$ cat config.mk
export PLATFORM = ihp-sg13g2
export DESIGN_NAME = mips_control_fsm_flat
export DESIGN_NICKNAME = d
export VERILOG_FILES = /design/src/rtl/mips_control_fsm_if.sv /design/src/rtl/mips_control_fsm.sv /design/src/flat_wrapper.sv
export SDC_FILE = /design/constraint.sdc
export NUM_CORES = 1
export LEC_CHECK = 0
export BUFFER_PORTS_ARGS = -buffer_cell sg13g2_buf_4
export CAP_MARGIN = 30
export CORE_UTILIZATION = 40
export CTS_BUF_LIST = sg13g2_buf_4
export CTS_CLUSTER_SIZE = 7
export DETAILED_ROUTE_END_ITERATION = 6
export GPL_ROUTABILITY_DRIVEN = 0
export PLACE_DENSITY = 0.69
export SLEW_MARGIN = 20
export SYNTH_ARGS = -nofsm -noshare
export SYNTH_HDL_FRONTEND = slang
export SYNTH_SLANG_ARGS = --single-unit
$ cat constraint.sdc
create_clock -name clk -period 1.55 [get_ports clk]
set_clock_uncertainty 0.05 [all_clocks]
set_input_delay 0.31 -clock clk [delete_from_list [all_inputs] [get_ports clk]]
set_output_delay 0.31 -clock clk [all_outputs]
set_load 0.02 [all_outputs]
$ cat src/rtl/mips_control_fsm_if.sv
// Control bundle between the multi-cycle MIPS control FSM (master) and the datapath (slave).
// The master modport is the FSM side: it reads instruction fields and the ALU flag, and drives all selects/enables.
interface mips_control_fsm_if #(
  parameter int OP_WIDTH    = 6,
  parameter int FUNCT_WIDTH = 6,
  parameter int STATE_WIDTH = 4
);
  logic [OP_WIDTH-1:0]    op;
  logic [FUNCT_WIDTH-1:0] funct;
  logic                   zero;
  logic                   IorD;
  logic                   MemWrite;
  logic                   IRWrite;
  logic                   RegDst;
  logic                   MemtoReg;
  logic                   RegWrite;
  logic                   ALUSrcA;
  logic [1:0]             ALUSrcB;
  logic [2:0]             ALUControl;
  logic [1:0]             PCSrc;
  logic                   PCEn;
  logic                   illegal_op;
  logic [STATE_WIDTH-1:0] state_o;

  modport master (
    input  op, funct, zero,
    output IorD, MemWrite, IRWrite, RegDst, MemtoReg, RegWrite, ALUSrcA, ALUSrcB,
           ALUControl, PCSrc, PCEn, illegal_op, state_o
  );

  modport slave (
    output op, funct, zero,
    input  IorD, MemWrite, IRWrite, RegDst, MemtoReg, RegWrite, ALUSrcA, ALUSrcB,
           ALUControl, PCSrc, PCEn, illegal_op, state_o
  );
endinterface

$ cat src/rtl/mips_control_fsm.sv
// Moore control FSM of the multi-cycle MIPS core: sequences LW/SW/R-type/BEQ/ADDI/J and drives datapath controls.
// Per-state controls are registered together with the state; write enables are additionally gated by rst_n.
module mips_control_fsm #(
  parameter int OP_WIDTH    = 6,
  parameter int FUNCT_WIDTH = 6,
  parameter int STATE_WIDTH = 4
) (
  input  logic                clk,
  input  logic                rst_n,
  mips_control_fsm_if.master  bus
);

  typedef enum logic [STATE_WIDTH-1:0] {
    S_FETCH    = 4'd0,
    S_DECODE   = 4'd1,
    S_MEMADR   = 4'd2,
    S_MEMRD    = 4'd3,
    S_MEMWB    = 4'd4,
    S_MEMWR    = 4'd5,
    S_EXECUTE  = 4'd6,
    S_ALUWB    = 4'd7,
    S_BRANCH   = 4'd8,
    S_ADDIEXEC = 4'd9,
    S_ADDIWB   = 4'd10,
    S_JUMP     = 4'd11
  } state_e;

  typedef struct packed {
    logic       iord;
    logic       mem_write;
    logic       ir_write;
    logic       reg_dst;
    logic       mem_to_reg;
    logic       reg_write;
    logic       alu_src_a;
    logic [1:0] alu_src_b;
    logic [1:0] alu_op;
    logic [1:0] pc_src;
    logic       pc_write;
    logic       branch;
    logic       in_decode;
  } ctrl_t;

  localparam logic [OP_WIDTH-1:0] OP_LW    = 6'b100011;
  localparam logic [OP_WIDTH-1:0] OP_SW    = 6'b101011;
  localparam logic [OP_WIDTH-1:0] OP_RTYPE = 6'b000000;
  localparam logic [OP_WIDTH-1:0] OP_BEQ   = 6'b000100;
  localparam logic [OP_WIDTH-1:0] OP_ADDI  = 6'b001000;
  localparam logic [OP_WIDTH-1:0] OP_J     = 6'b000010;

  state_e state_r;
  state_e state_nx_s;
  ctrl_t  ctrl_r;
  logic   op_legal_s;

  function automatic logic is_legal(input logic [OP_WIDTH-1:0] op_v);
    logic ok;
    case (op_v)
      OP_LW, OP_SW, OP_RTYPE, OP_BEQ, OP_ADDI, OP_J: ok = 1'b1;
      default:                                       ok = 1'b0;
    endcase
    return ok;
  endfunction

  function automatic state_e next_state(input state_e s, input logic [OP_WIDTH-1:0] op_v);
    state_e n;
    case (s)
      S_FETCH:  n = S_DECODE;
      S_DECODE: begin
        case (op_v)
          OP_LW, OP_SW: n = S_MEMADR;
          OP_RTYPE:     n = S_EXECUTE;
          OP_BEQ:       n = S_BRANCH;
          OP_ADDI:      n = S_ADDIEXEC;
          OP_J:         n = S_JUMP;
          default:      n = S_FETCH;
        endcase
      end
      S_MEMADR: begin
        case (op_v)
          OP_LW:   n = S_MEMRD;
          OP_SW:   n = S_MEMWR;
          default: n = S_FETCH;
        endcase
      end
      S_MEMRD:    n = S_MEMWB;
      S_EXECUTE:  n = S_ALUWB;
      S_ADDIEXEC: n = S_ADDIWB;
      default:    n = S_FETCH;  // terminal states and unused codes 12-15
    endcase
    return n;
  endfunction

  function automatic ctrl_t decode_state(input state_e s);
    ctrl_t c;
    c = '0;
    case (s)
      S_FETCH: begin
        c.alu_src_b = 2'b01;
        c.ir_write  = 1'b1;
        c.pc_write  = 1'b1;
      end
      S_DECODE: begin
        c.alu_src_b = 2'b11;
        c.in_decode = 1'b1;
      end
      S_MEMADR, S_ADDIEXEC: begin
        c.alu_src_a = 1'b1;
        c.alu_src_b = 2'b10;
      end
      S_MEMRD:   c.iord = 1'b1;
      S_MEMWB: begin
        c.mem_to_reg = 1'b1;
        c.reg_write  = 1'b1;
      end
      S_MEMWR: begin
        c.iord      = 1'b1;
        c.mem_write = 1'b1;
      end
      S_EXECUTE: begin
        c.alu_src_a = 1'b1;
        c.alu_op    = 2'b10;
      end
      S_ALUWB: begin
        c.reg_dst   = 1'b1;
        c.reg_write = 1'b1;
      end
      S_BRANCH: begin
        c.alu_src_a = 1'b1;
        c.alu_op    = 2'b01;
        c.pc_src    = 2'b01;
        c.branch    = 1'b1;
      end
      S_ADDIWB:  c.reg_write = 1'b1;
      S_JUMP: begin
        c.pc_src   = 2'b10;
        c.pc_write = 1'b1;
      end
      default:   c = '0;
    endcase
    return c;
  endfunction

  function automatic logic [2:0] alu_decode(input logic [1:0] alu_op, input logic [FUNCT_WIDTH-1:0] f);
    logic [2:0] ctl;
    case (alu_op)
      2'b01: ctl = 3'b110;
      2'b10: begin
        case (f)
          6'b100000: ctl = 3'b010;
          6'b100010: ctl = 3'b110;
          6'b100100: ctl = 3'b000;
          6'b100101: ctl = 3'b001;
          6'b101010: ctl = 3'b111;
          default:   ctl = 3'b010;
        endcase
      end
      default: ctl = 3'b010;
    endcase
    return ctl;
  endfunction

  // Next-state and opcode legality from the current state and instruction fields.
  always_comb begin
    state_nx_s = next_state(state_r, bus.op);
    op_legal_s = is_legal(bus.op);
  end

  // State register with the matching Moore controls loaded alongside it.
  always_ff @(posedge clk or negedge rst_n) begin
    if (!rst_n) begin
      state_r <= S_FETCH;
      ctrl_r  <= decode_state(S_FETCH);
    end else begin
      state_r <= state_nx_s;
      ctrl_r  <= decode_state(state_nx_s);
    end
  end

  // Enables that change architectural state are forced low the moment reset asserts.
  assign bus.IRWrite    = ctrl_r.ir_write  & rst_n;
  assign bus.RegWrite   = ctrl_r.reg_write & rst_n;
  assign bus.MemWrite   = ctrl_r.mem_write & rst_n;
  assign bus.PCEn       = rst_n & (ctrl_r.pc_write | (ctrl_r.branch & bus.zero));
  assign bus.illegal_op = rst_n & ctrl_r.in_decode & ~op_legal_s;

  assign bus.IorD       = ctrl_r.iord;
  assign bus.RegDst     = ctrl_r.reg_dst;
  assign bus.MemtoReg   = ctrl_r.mem_to_reg;
  assign bus.ALUSrcA    = ctrl_r.alu_src_a;
  assign bus.ALUSrcB    = ctrl_r.alu_src_b;
  assign bus.PCSrc      = ctrl_r.pc_src;
  assign bus.ALUControl = alu_decode(ctrl_r.alu_op, bus.funct);
  assign bus.state_o    = state_r;

endmodule

$ cat src/flat_wrapper.sv
// flat-port wrapper written by rule: the top's interface ports become plain ports
module mips_control_fsm_flat 
#(
  parameter int OP_WIDTH    = 6,
  parameter int FUNCT_WIDTH = 6,
  parameter int STATE_WIDTH = 4
)
  (clk, rst_n, bus_op, bus_funct, bus_zero, bus_IorD, bus_MemWrite, bus_IRWrite, bus_RegDst, bus_MemtoReg, bus_RegWrite, bus_ALUSrcA, bus_ALUSrcB, bus_ALUControl, bus_PCSrc, bus_PCEn, bus_illegal_op, bus_state_o);
  mips_control_fsm_if #(.OP_WIDTH(OP_WIDTH), .FUNCT_WIDTH(FUNCT_WIDTH), .STATE_WIDTH(STATE_WIDTH)) bus_i ();
  input  logic clk;
  input  logic rst_n;
  input wire logic [$bits(bus_i.op)-1:0] bus_op;
  input wire logic [$bits(bus_i.funct)-1:0] bus_funct;
  input wire logic [$bits(bus_i.zero)-1:0] bus_zero;
  output wire logic [$bits(bus_i.IorD)-1:0] bus_IorD;
  output wire logic [$bits(bus_i.MemWrite)-1:0] bus_MemWrite;
  output wire logic [$bits(bus_i.IRWrite)-1:0] bus_IRWrite;
  output wire logic [$bits(bus_i.RegDst)-1:0] bus_RegDst;
  output wire logic [$bits(bus_i.MemtoReg)-1:0] bus_MemtoReg;
  output wire logic [$bits(bus_i.RegWrite)-1:0] bus_RegWrite;
  output wire logic [$bits(bus_i.ALUSrcA)-1:0] bus_ALUSrcA;
  output wire logic [$bits(bus_i.ALUSrcB)-1:0] bus_ALUSrcB;
  output wire logic [$bits(bus_i.ALUControl)-1:0] bus_ALUControl;
  output wire logic [$bits(bus_i.PCSrc)-1:0] bus_PCSrc;
  output wire logic [$bits(bus_i.PCEn)-1:0] bus_PCEn;
  output wire logic [$bits(bus_i.illegal_op)-1:0] bus_illegal_op;
  output wire logic [$bits(bus_i.state_o)-1:0] bus_state_o;
  assign bus_i.op = bus_op;
  assign bus_i.funct = bus_funct;
  assign bus_i.zero = bus_zero;
  assign bus_IorD = bus_i.IorD;
  assign bus_MemWrite = bus_i.MemWrite;
  assign bus_IRWrite = bus_i.IRWrite;
  assign bus_RegDst = bus_i.RegDst;
  assign bus_MemtoReg = bus_i.MemtoReg;
  assign bus_RegWrite = bus_i.RegWrite;
  assign bus_ALUSrcA = bus_i.ALUSrcA;
  assign bus_ALUSrcB = bus_i.ALUSrcB;
  assign bus_ALUControl = bus_i.ALUControl;
  assign bus_PCSrc = bus_i.PCSrc;
  assign bus_PCEn = bus_i.PCEn;
  assign bus_illegal_op = bus_i.illegal_op;
  assign bus_state_o = bus_i.state_o;
  mips_control_fsm #(.OP_WIDTH(OP_WIDTH), .FUNCT_WIDTH(FUNCT_WIDTH), .STATE_WIDTH(STATE_WIDTH)) u_core (.clk(clk), .rst_n(rst_n), .bus(bus_i));
endmodule
* Yosys cells after proc, flatten, opt, wreduce, memory -nomap -nowiden
Cells that the tools add are included.
** Word-level totals
- Logic and storage cells :: 79
- Output and inout bits :: 20
- Input bits :: 15
- Register bits :: 20
** Cells by class
- Reductions and logical operators :: 10
- Multiplexer cells :: 19
- Bitwise operators :: 9
- Eq/ne operators :: 27
** Operator list (number)
- equality test 6 bit, second input constant :: 6
- one-hot mux 4 bit (6 select lines) :: 1
- equality test 4 x 3 -> 1 bit, second input constant :: 5
- equality test 4 bit, second input constant :: 5
- one-hot mux 4 bit (5 select lines) :: 1
- equality test 4 x 2 -> 1 bit, second input constant :: 4
- one-hot mux 3 bit (2 select lines) :: 2
- one-hot mux 3 bit (4 select lines) :: 1
- two-way mux 1 bit :: 11
- equality test 4 x 1 -> 1 bit, second input constant :: 2
- logical NOT 4 bit :: 2
- one-hot mux 2 bit (2 select lines) :: 2
- OR reduction 2 bit :: 4
- AND 1 bit :: 7
- equality test 6 x 2 -> 1 bit, second input constant :: 1
- equality test 6 x 3 -> 1 bit, second input constant :: 1
- equality test 6 x 4 -> 1 bit, second input constant :: 1
- logical NOT 6 bit :: 1
- one-hot mux 2 bit (3 select lines) :: 1
- OR reduction 6 bit :: 1
- OR reduction 4 bit :: 1
- OR reduction 3 bit :: 1
- equality test 2 x 1 -> 1 bit, second input constant :: 1
- equality test 2 bit, second input constant :: 1
- 2 further kinds :: 2

* Depth between registers and ports, before layout
Gate-level depths: netlist (run 1).
- Depth after elaboration :: 7
- Gate-level depth with buffers :: 8
- Mapped depth without buffers :: 8

* Worst setup path before layout (run 1)
OpenSTA, ideal clock, no wires.
- Kind :: input-to-reg
- From :: in bus_op[0]
- To :: reg u_core.ctrl_r (netlist bit u_core.bus.ALUSrcB[1])
- Arrival :: 1.114 ns
- Path buffers :: 0
- Setup slack :: 0.264 ns
- Setup time :: 0.122 ns
- Required time :: 1.378 ns
- Stages on the path :: 6
- Cells stage by stage :: nor4_2 > a21o_1 > nand4_1 > a21o_1 > and3_1 > or2_2
** Between the ends
- Word-level cells in the longest chain between the ends :: 7
- Elaborated cells on any way between the ends :: 16
- Those cells by class :: eq/ne: 8; mux: 4; reduce/logical: 4
** RTL lines
- start: declaration :: line flat_wrapper.sv:12 : input wire logic [$bits(bus_i.op)-1:0] bus_op;
- equality test 6 bit :: line mips_control_fsm.sv:70, mips_control_fsm.sv:80
- OR reduction 2 bit :: line mips_control_fsm.sv:70 : case (op_v)
- one-hot mux 4 bit (5 select lines) :: line mips_control_fsm.sv:70
- one-hot mux 4 bit (6 select lines) * :: line mips_control_fsm.sv:67 : case (s)
- equality test 4 x 2 -> 1 bit / equality test 4 bit (equally long branches) :: line mips_control_fsm.sv:97 : case (s)
- OR reduction 2 bit
- one-hot mux 2 bit (3 select lines) * :: line mips_control_fsm.sv:97
- end signal: assignment :: line mips_control_fsm.sv:173 : ctrl_r <= decode_state(S_FETCH);
- end signal: assignment :: line mips_control_fsm.sv:176 : ctrl_r <= decode_state(state_nx_s);
- end: declaration :: line mips_control_fsm.sv:53 : ctrl_t ctrl_r;
Mark *: on every way between the ends. The rest lies on a longest branch, timed or not.

* Worst setup path in the final report (run 1)
Same ends and word-level chain as after synthesis.

==> results.yml, run 1 <==
status:
  status: "completed"
clock_tree:
  ctsHoldBuffers: 0
  cts_made_buffers: 5
  clock_latency_ns: 0.18
  root_buffer: "buf_4"
  h-tree-depth: 2
  postCtsSetupBuffers: 0
  cts_buffer_depth: 2
  clkTransAtPathRegs_ns: 0.04
  cts_tree: "done"
  clock_sinks: 18
  ctsResizeCount: 0
worst_setup_path:
  crit_path_top_delay_cell: "nor4_2"
  r2r-start: "u_core.bus.state_o[1]$_DFF_PN0_"
  rrSetupSlack_ns: 0.30
  cp.required_ns: 1.57
  end_kind: "register"
  path_delay_family: "simple AND/OR/NAND/NOR gates"
  startpoint: "bus_op[0]"
  crit_type: "in -> reg"
  reg2regPathDepth: 6
  path_depth: 7
  crit_path_max_incr_delay_ns: 0.21
  worstPathArrival_ns: 1.31
  r2r-end: "u_core.bus.ALUSrcB[1]$_DFF_PN0_"
  crit_chain: "buf_4, nor4_2, a21o_1, nand4_1, a21o_1, and3_1, or2_2"
  path_buf_inv: 1
  critPathMaxFanout: 4
  cpMostUsedCell: "a21o_1"
  crit_end: "u_core.bus.ALUSrcB[1]$_DFF_PN0_"
  critPathLaunchType: "primary input"
detailed_routing:
  num_vias: 847
  via_per_inst: 5.80
  remaining_drc_errors: 0
  wl_per_cell_um: 23.3
  top_layer: "Metal4"
  drtIter0Drc: 112
  routed_wl_um: 3400
  final_antenna_net_count: 0
  drtPass1Iterations: 4
  wl_metal4_um: 79
  metal3WireLength_um: 1500
  metal2_length_um: 1820
grt:
  grt_max_degree: 9
  antenna_found_initial: 0
  gr-total-overflow: 0
  grt_pass1_wl_um: 5520
  first_global_vias: 852
  track_usage: 0.0499
sta:
  period_needed_ns: 1.29
  slew_violations: 0
  hold_viol_final: 0
  setup_viol: 0
  slew_headroom: 0.892
  period_share: 0.831
  rsz0062_at_grt: "no"
  tns_ns: 0
  fmax_mhz: 777
  drv_fanout: 0
  worstMarginPinSlew_ns: 0.272
cells_and_area:
  area_growth_pct: 30.5
  final_cell_mix: "buf_4 (39), dfrbpq_1 (18), inv_1 (14)"
  finish.utilization: 0.540
  layout-drive-gt1-share: 0.288
  final_common_cell: "buf_4"
  finalNetCount: 161
  antenna_cells: 0
flow_run:
  cap_violations: 0
hold_path:
  hp-class: "in -> reg"
floorplan:
  coreArea_um2: 4190
  io_pins: 35
  nWellTaps: 0
  die_h_um: 101
  design.die.area_um2: 10200
  initial_core_util: 0.413
  die_w_um: 101
  num_rows: 17
logic_synthesis:
  ys_types: 30
  synth-seq-cells: 18
  synth_fp_nets: 121
  syn_avg_cell_area_um2: 16.4
  yosysSeqAreaShare: 0.508
  ys.flop_type: "dfrbpq_1"
  netlist_instances: 106
  syn_area_um2: 1730
  yosysWarnings: 1
place:
  portBuffers: 34
  dp_hpwl_um: 2800
pwr:
  vdd_drop_max_mv: 3.02
  p_leak_nw: 134
  powerDensity_nw_per_um2: 605
## through the flow
| stage | std cells | worst slack, ns | hold WS [ns] | power [W] | cell area (µm²) |
|---|---|---|---|---|---|
| after floorplan | 106 | 0.264 | 0.347 | 0.00101 | 1730 |
| after global placement | 139 | 0.140 | 0.326 | 0.00116 | 2180 |
| after detailed placement | 139 | 0.0815 | 0.317 | 0.00116 | 2180 |
| after CTS | 146 | 0.273 | 0.251 | 0.00138 | 2260 |
| after global routing | 146 | 0.184 | 0.246 | 0.00144 | 2260 |
| final | 146 | 0.262 | 0.253 | 0.00137 | 2260 |
## worst min-delay path by stage
stage / start / to / depth (start not counted)
detailed placement: u_core.bus.state_o[1]$_DFF_PN0_ / u_core.ctrl_r[0]$_DFF_PN0_ / 1
global route: bus_op[3] / u_core.ctrl_r[14]$_DFF_PN0_ / 2
global placement: u_core.bus.state_o[3]$_DFF_PN0_ / u_core.bus.IorD$_DFF_PN0_ / 1
floorplan: bus_op[3] / u_core.ctrl_r[14]$_DFF_PN0_ / 1
finish: bus_op[3] / u_core.ctrl_r[14]$_DFF_PN0_ / 2
CTS: bus_op[3] / u_core.ctrl_r[14]$_DFF_PN0_ / 2
## kinds of logic (layout without fill, tap and decap cells)
logic type / count (synthesis) / in the layout / synth area share
buffers and inverters: 19 / 59 / 0.0900
and+or+nand+nor: 54 / 54 / 0.297
AOI/OAI and AO/OA: 11 / 11 / 0.0690
muxes: 1 / 1 / 0.0105
xor gates and xnor gates: 3 / 3 / 0.0251
DFF: 18 / 18 / 0.508
## sequential cells by signal, indices dropped and copies added (netlist names)
name and cells:
u_core.bus.RegDst 1, u_core.bus.state_o 4, u_core.bus.MemtoReg 1, u_core.ctrl_r 7, u_core.bus.ALUSrcA 1, u_core.bus.ALUSrcB 2
u_core.bus.PCSrc 1, u_core.bus.IorD 1
## layer usage
layer | global-route usage | vias up
Metal5 | 0 | -
Metal4 | 0 | 0
Metal3 | 0.0736 | 22
Metal2 | 0.135 | 372
Metal1 | - | 453
## cell type report
| cell class | instances | area [µm²] |
|---|---|---|
| Inverter | 12 | 65.3 |
| Clock inverter | 2 | 10.9 |
| Sequential cell | 18 | 882 |
| Fill cell | 250 | 1930 |
| Multi-Input combinational cell | 69 | 697 |
| Clock buffer | 5 | 72.6 |
| Timing Repair Buffer | 40 | 537 |
## report_power, final
group	total, W	switching, W	internal (W)
Combinational	0.000348	0.000175	0.000173
Sequential	0.000802	0.0000386	0.000764
Clock	0.000220	0.0000979	0.000122
## synth_stat cells (2+ instances only)
cell	count	area (µm²)
xnor2_1	2	29.0
o21ai_1	3	27.2
inv_1	12	65.3
nand2_1	7	50.8
a21o_1	3	38.1
nor2_1	10	72.6
or2_1	2	18.1
dfrbpq_1	18	882
buf_1	4	29.0
nor4_1	3	32.7
and3_1	2	25.4
nor3_1	7	63.5
a22oi_1	2	21.7
a21oi_1	2	18.1
nand4_1	5	54.4
nand3_1	2	18.1
buf_8	2	47.2
and2_1	3	27.2
nand2b_1	6	54.4
(Power assumes the default switching activity.)
==> run 2: changes to the inputs <==
Settings changed: PLACE_DENSITY 0.69 to 0.71.
Clock period 1.55 ns to 1.06 ns, I/O delays scaled along.
==> run 2 against run 1 <==
Effect of this change: the flow now finishes with violations (setup timing); wire length is 20% higher; total power is 59% higher; global-route usage is 0.97 points higher; largest power group unchanged; non-clock buffer count is 47 higher; combinational power is 96% higher; worst hold slack worse by 0.064 ns; critical path depth stayed put; setup slack worse by 0.38 ns; highest routed layer unchanged; sequential power is 46% higher; via count is 21% higher; sequential share of layout area is 7.3 points lower; die area stayed put.
==> results.yml, run 2 (same netlist as run 1, synthesis figures left out) <==
status:
  status: "finished with violations"
  violations: "setup timing"
worst_setup_path:
  crit_type: "reg -> reg"
  r2r-start: "u_core.bus.state_o[1]$_DFF_PN0_"
  crit_path_top_delay_cell: "dfrbpq_2"
  crit_chain: "nand2b_2, nor4_2, a221oi_1, buf_2, a21o_1, and3_1, or3_1"
  reg2regPathDepth: 7
  critPathLaunchType: "register"
  critPathMaxFanout: 4
  crit_path_max_incr_delay_ns: 0.20
  worstPathArrival_ns: 1.19
  cp.required_ns: 1.08
  path_delay_family: "simple AND/OR/NAND/NOR gates"
  rrSetupSlack_ns: -0.11
  end_kind: "register"
  path_buf_inv: 1
  r2r-end: "u_core.bus.ALUSrcA$_DFF_PN0_"
sta:
  drv_fanout: 0
  setup_viol: 8
  worstMarginPinSlew_ns: 0.261
  slew_violations: 0
  period_needed_ns: 1.17
  period_share: 1.11
  fmax_mhz: 853
  fin_ws_ns: -0.113
  slew_headroom: 0.896
  rsz0062_at_grt: "yes"
  hold_viol_final: 0
detailed_routing:
  drtIter0Drc: 96
  routed_wl_um: 4070
  wl_per_cell_um: 21.1
  num_vias: 1026
  drtPass1Iterations: 4
  remaining_drc_errors: 0
  final_antenna_net_count: 0
  via_per_inst: 5.32
hold_path:
  hp-class: "in -> async"
cells_and_area:
  layout-drive-gt1-share: 0.342
  antenna_cells: 0
  largest_reg_flops: 7
  stdcell_area_um2: 2820
  final_common_cell: "buf_1"
  final_cell_mix: "buf_1 (47), buf_4 (33), inv_1 (13), dfrbpq_1 (13)"
  stdcell_count: 193
  top_register: "u_core.ctrl_r"
  finalNetCount: 208
  area_growth_pct: 62.4
pwr:
  pwr-share-seq: 0.539
  vdd_drop_max_mv: 11.6
  power_w: 0.00217
  power.share.clock: 0.147
  p_leak_nw: 109
  powerDensity_nw_per_um2: 771
  power_switching_w: 0.000507
  p_int_w: 0.00167
  switching_share: 0.233
  power_frac_comb: 0.314
place:
  postPlaceCellArea_um2: 2480
  dp_hpwl_um: 3230
  portBuffers: 34
  dp.cells: 179
clock_tree:
  clkTransAtPathRegs_ns: 0.04
  cts_made_buffers: 5
  clock_sinks: 18
  cts_buffer_depth: 2
  cts_tree: "done"
  root_buffer: "buf_4"
  h-tree-depth: 2
  ctsHoldBuffers: 0
  clock_latency_ns: 0.18
floorplan:
  num_rows: 17
  io_pins: 35
  design.die.area_um2: 10200
  die_h_um: 101
  initial_core_util: 0.413
  nWellTaps: 0
  coreArea_um2: 4190
  die_w_um: 101
grt:
  first_global_vias: 1085
  gr-total-overflow: 0
  grt_pass1_wl_um: 6730
  antenna_found_initial: 0
  track_usage: 0.0596
  grt_max_degree: 9
flow_run:
  cap_violations: 0
run 2: worst max-delay path by stage:
stage                     cells after the start                       startpoint  slack [ns]                         endpoint
after global placement                        7                        bus_op[5]       -0.24  u_core.bus.ALUSrcB[1]$_DFF_PN0_
after CTS                                     7  u_core.bus.state_o[1]$_DFF_PN0_       -0.09     u_core.bus.ALUSrcA$_DFF_PN0_
final                                         7  u_core.bus.state_o[1]$_DFF_PN0_       -0.11     u_core.bus.ALUSrcA$_DFF_PN0_
after detailed placement                      7                        bus_op[5]       -0.29  u_core.bus.ALUSrcB[1]$_DFF_PN0_
after global routing                          7  u_core.bus.state_o[1]$_DFF_PN0_       -0.20     u_core.bus.ALUSrcA$_DFF_PN0_
after floorplan                               6                        bus_op[4]        -0.1  u_core.bus.ALUSrcB[1]$_DFF_PN0_
run 2: worst register-to-register path, stage delays in order, from the launching register on:
cell and delay (ns):
dfrbpq_2 0.20, nand2b_2 0.13, nor4_2 0.10, a221oi_1 0.11, buf_2 0.12, a21o_1 0.14
and3_1 0.09, or3_1 0.12
run 2: through the flow:
step                worst slack (ns)   util  TNS (ns)  hold WS (ns)
finish                        -0.113  0.672    -0.518         0.189
global placement              -0.236  0.592     -1.57         0.352
floorplan                    -0.0999      -    -0.251         0.249
detailed placement            -0.287  0.592     -1.94         0.353
global route                  -0.201  0.672     -1.40         0.183
CTS                          -0.0931  0.656    -0.347         0.186
run 2: per-layer routing:
metal	vias up	track usage	routed length [µm]
Metal1	547	-	-
Metal2	449	0.174	2310
Metal3	30	0.0785	1650
Metal4	0	0	110
Metal5	-	0	0
run 2: cell type report:
cell class	instances	area, µm²
Fill cell	208	1380
Timing Repair Buffer	87	1020
Inverter	12	67.1
Multi-Input combinational cell	69	753
Sequential cell	18	891
Clock buffer	5	72.6
Clock inverter	2	10.9
run 2: power by group through the flow:
stage	sequential (W)	combinational, W	clock (W)
detailed placement	0.00117	0.000637	0
floorplan	0.00119	0.000301	0
CTS	0.00117	0.000669	0.000329
finish	0.00117	0.000683	0.000320
global placement	0.00117	0.000630	0
global route	0.00118	0.000747	0.000361
run 2: timing repair:
item,4_1_cts,5_1_grt
setup buffers,7,2
setup endpoints to repair,11,13
resized for setup,20,9
pin swaps,9,6
==> run 3: changes to the inputs <==
==> constraint.sdc (replaced) <==
create_clock -name clk -period 1.06 [get_ports clk]
set_clock_uncertainty 0.05 [all_clocks]
set_input_delay 0.318 -clock clk [delete_from_list [all_inputs] [get_ports clk]]
set_output_delay 0.318 -clock clk [all_outputs]
set_load 0.02 [all_outputs]
==> run 3 against run 2 <==
Effect of this change: the run still ends with setup timing unresolved; critical path depth unchanged; first-iteration DRC count is 19% lower; wire length grew 8.7%; sequential share of layout area shrank 2.8 points; sequential power is essentially flat; final cell count rose by 9.8%; register-to-register slack got worse by 0.08 ns; die area unchanged; flip-flop and latch count unchanged; design area up 9.3%; largest power group unchanged.
==> results.yml, run 3 (same netlist as run 1, synthesis figures left out) <==
status:
  status: "finished with violations"
  violations: "setup timing"
clock_tree:
  cts_buffer_depth: 2
  clock_sinks: 18
  clkTransAtPathRegs_ns: 0.04
  cts_tree: "done"
  cts_made_buffers: 5
  clock_latency_ns: 0.18
  h-tree-depth: 2
  root_buffer: "buf_4"
  ctsHoldBuffers: 0
sta:
  whs_ns: 0.344
  period_needed_ns: 1.34
  worstMarginPinSlew_ns: 0.302
  setup_viol: 14
  rsz0062_at_grt: "yes"
  drv_fanout: 0
  fmax_mhz: 749
  period_share: 1.26
  hold_viol_final: 0
  slew_headroom: 0.879
  slew_violations: 0
  fin_ws_ns: -0.275
cells_and_area:
  area_growth_pct: 77.6
  stdcell_area_um2: 3080
  n_fill_cell: 182
  largest_reg_flops: 7
  top_register: "u_core.ctrl_r"
  finalNetCount: 227
  layout-drive-gt1-share: 0.382
  antenna_cells: 0
  finish.utilization: 0.734
  final_common_cell: "buf_1"
  final_cell_mix: "buf_1 (57), buf_4 (29), dfrbpq_1 (15)"
worst_setup_path:
  r2r-start: "u_core.bus.state_o[1]$_DFF_PN0_"
  critPathLaunchType: "primary input"
  crit_type: "in -> out"
  crit_chain: "buf_16, and3_2, nand2_2, buf_2, nand4_1, nor2_2, buf_8"
  cp.required_ns: 0.69
  startpoint: "bus_op[0]"
  crit_path_max_incr_delay_ns: 0.15
  end_kind: "primary output"
  reg2regPathDepth: 8
  worstPathArrival_ns: 0.97
  crit_path_top_delay_cell: "nand4_1"
  critPathMaxFanout: 4
pwr:
  power_w: 0.00229
  p_leak_nw: 99.6
  powerDensity_nw_per_um2: 743
  vdd_drop_max_mv: 14.3
flow_run:
  cap_violations: 0
floorplan:
  io_pins: 35
  die_h_um: 101
  design.die.area_um2: 10200
  nWellTaps: 0
  initial_core_util: 0.413
  coreArea_um2: 4190
  num_rows: 17
  die_w_um: 101
hold_path:
  min_from: "bus_op[3]"
  hp-class: "in -> reg"
  whs_path_depth: 3
detailed_routing:
  final_antenna_net_count: 0
  drtPass1Iterations: 4
  remaining_drc_errors: 0
  num_vias: 1130
  routed_wl_um: 4420
  drtIter0Drc: 78
  via_per_inst: 5.33
  wl_per_cell_um: 20.9
place:
  place_worst_setup_slack_ns: -0.348
  dp_hpwl_um: 3220
  portBuffers: 34
  postPlaceCellArea_um2: 2550
grt:
  first_global_vias: 1093
  gr-total-overflow: 0
  grt_pass1_wl_um: 6840
  antenna_found_initial: 0
  grt_max_degree: 8
  track_usage: 0.0601
==> run 3: cell count changes in the layout (fill, tap and decap cells not counted), moves of 2 or more <==
cell and change:
buf_1 +10, buf_2 +7, dfrbpq_1 +2, dfrbpq_2 -2, buf_4 -4, nor3_2 +3
buf_8 +6, inv_1 -2, nor3_1 -3
==> run 3: report_power, final <==
| group | switching (W) | total, W | internal (W) |
|---|---|---|---|
| registers | 0.0000514 | 0.00117 | 0.00112 |
| clock network | 0.000151 | 0.000330 | 0.000179 |
| logic | 0.000360 | 0.000788 | 0.000428 |
| total | 0.000563 | 0.00229 | 0.00173 |
==> run 3: critical path, delay by kind of cell <==
family	cells	cell delay, ns
buffers and inverters	3	0.24
and+or+nand+nor	4	0.40
==> run 3: cell type report <==
class | count | area (µm²) | share of cell area
clock buffers | 5 | 72.6 | 0.0236
clock inverters | 2 | 10.9 | 0.00353
inverters | 12 | 74.4 | 0.0241
multi-input cells | 69 | 793 | 0.257
flip-flops and latches | 18 | 887 | 0.288
repair buffers | 106 | 1240 | 0.403
==> run 3: metal layers <==
layer	part of all wire	vias up	track usage	wire (µm)
Metal5	0	-	0	0
Metal4	0.045	0	0	198
Metal3	0.36	53	0.0767	1610
Metal2	0.59	489	0.178	2610
Metal1	-	588	-	-
==> run 3: final timing paths <==
path	slack [ns]	to
worst max-delay path	-0.28	bus_illegal_op
worst min-delay path	0.34	u_core.ctrl_r[14]$_DFF_PN0_
worst max register to register	-0.19	u_core.bus.ALUSrcB[1]$_DFF_PN0_
worst min register to register	0.35	u_core.bus.RegDst$_DFF_PN0_
max in group asynchronous	0.26	u_core.ctrl_r[2]$_DFF_PN1_
min in group asynchronous	0.42	u_core.bus.IorD$_DFF_PN0_
==> run 3: metrics by stage <==
step	setup TNS, ns	cells
floorplan	-0.851	106
global placement	-3.65	187
detailed placement	-3.94	187
CTS	-1.88	211
global route	-3.05	212
finish	-2.21	212
==> run 3: timing repair <==
action / in CTS / in global routing
setup buffers: 21 / 7
pin swaps: 20 / 7
gates resized for setup: 36 / 17
endpoints found under the setup margin: 16 / 20
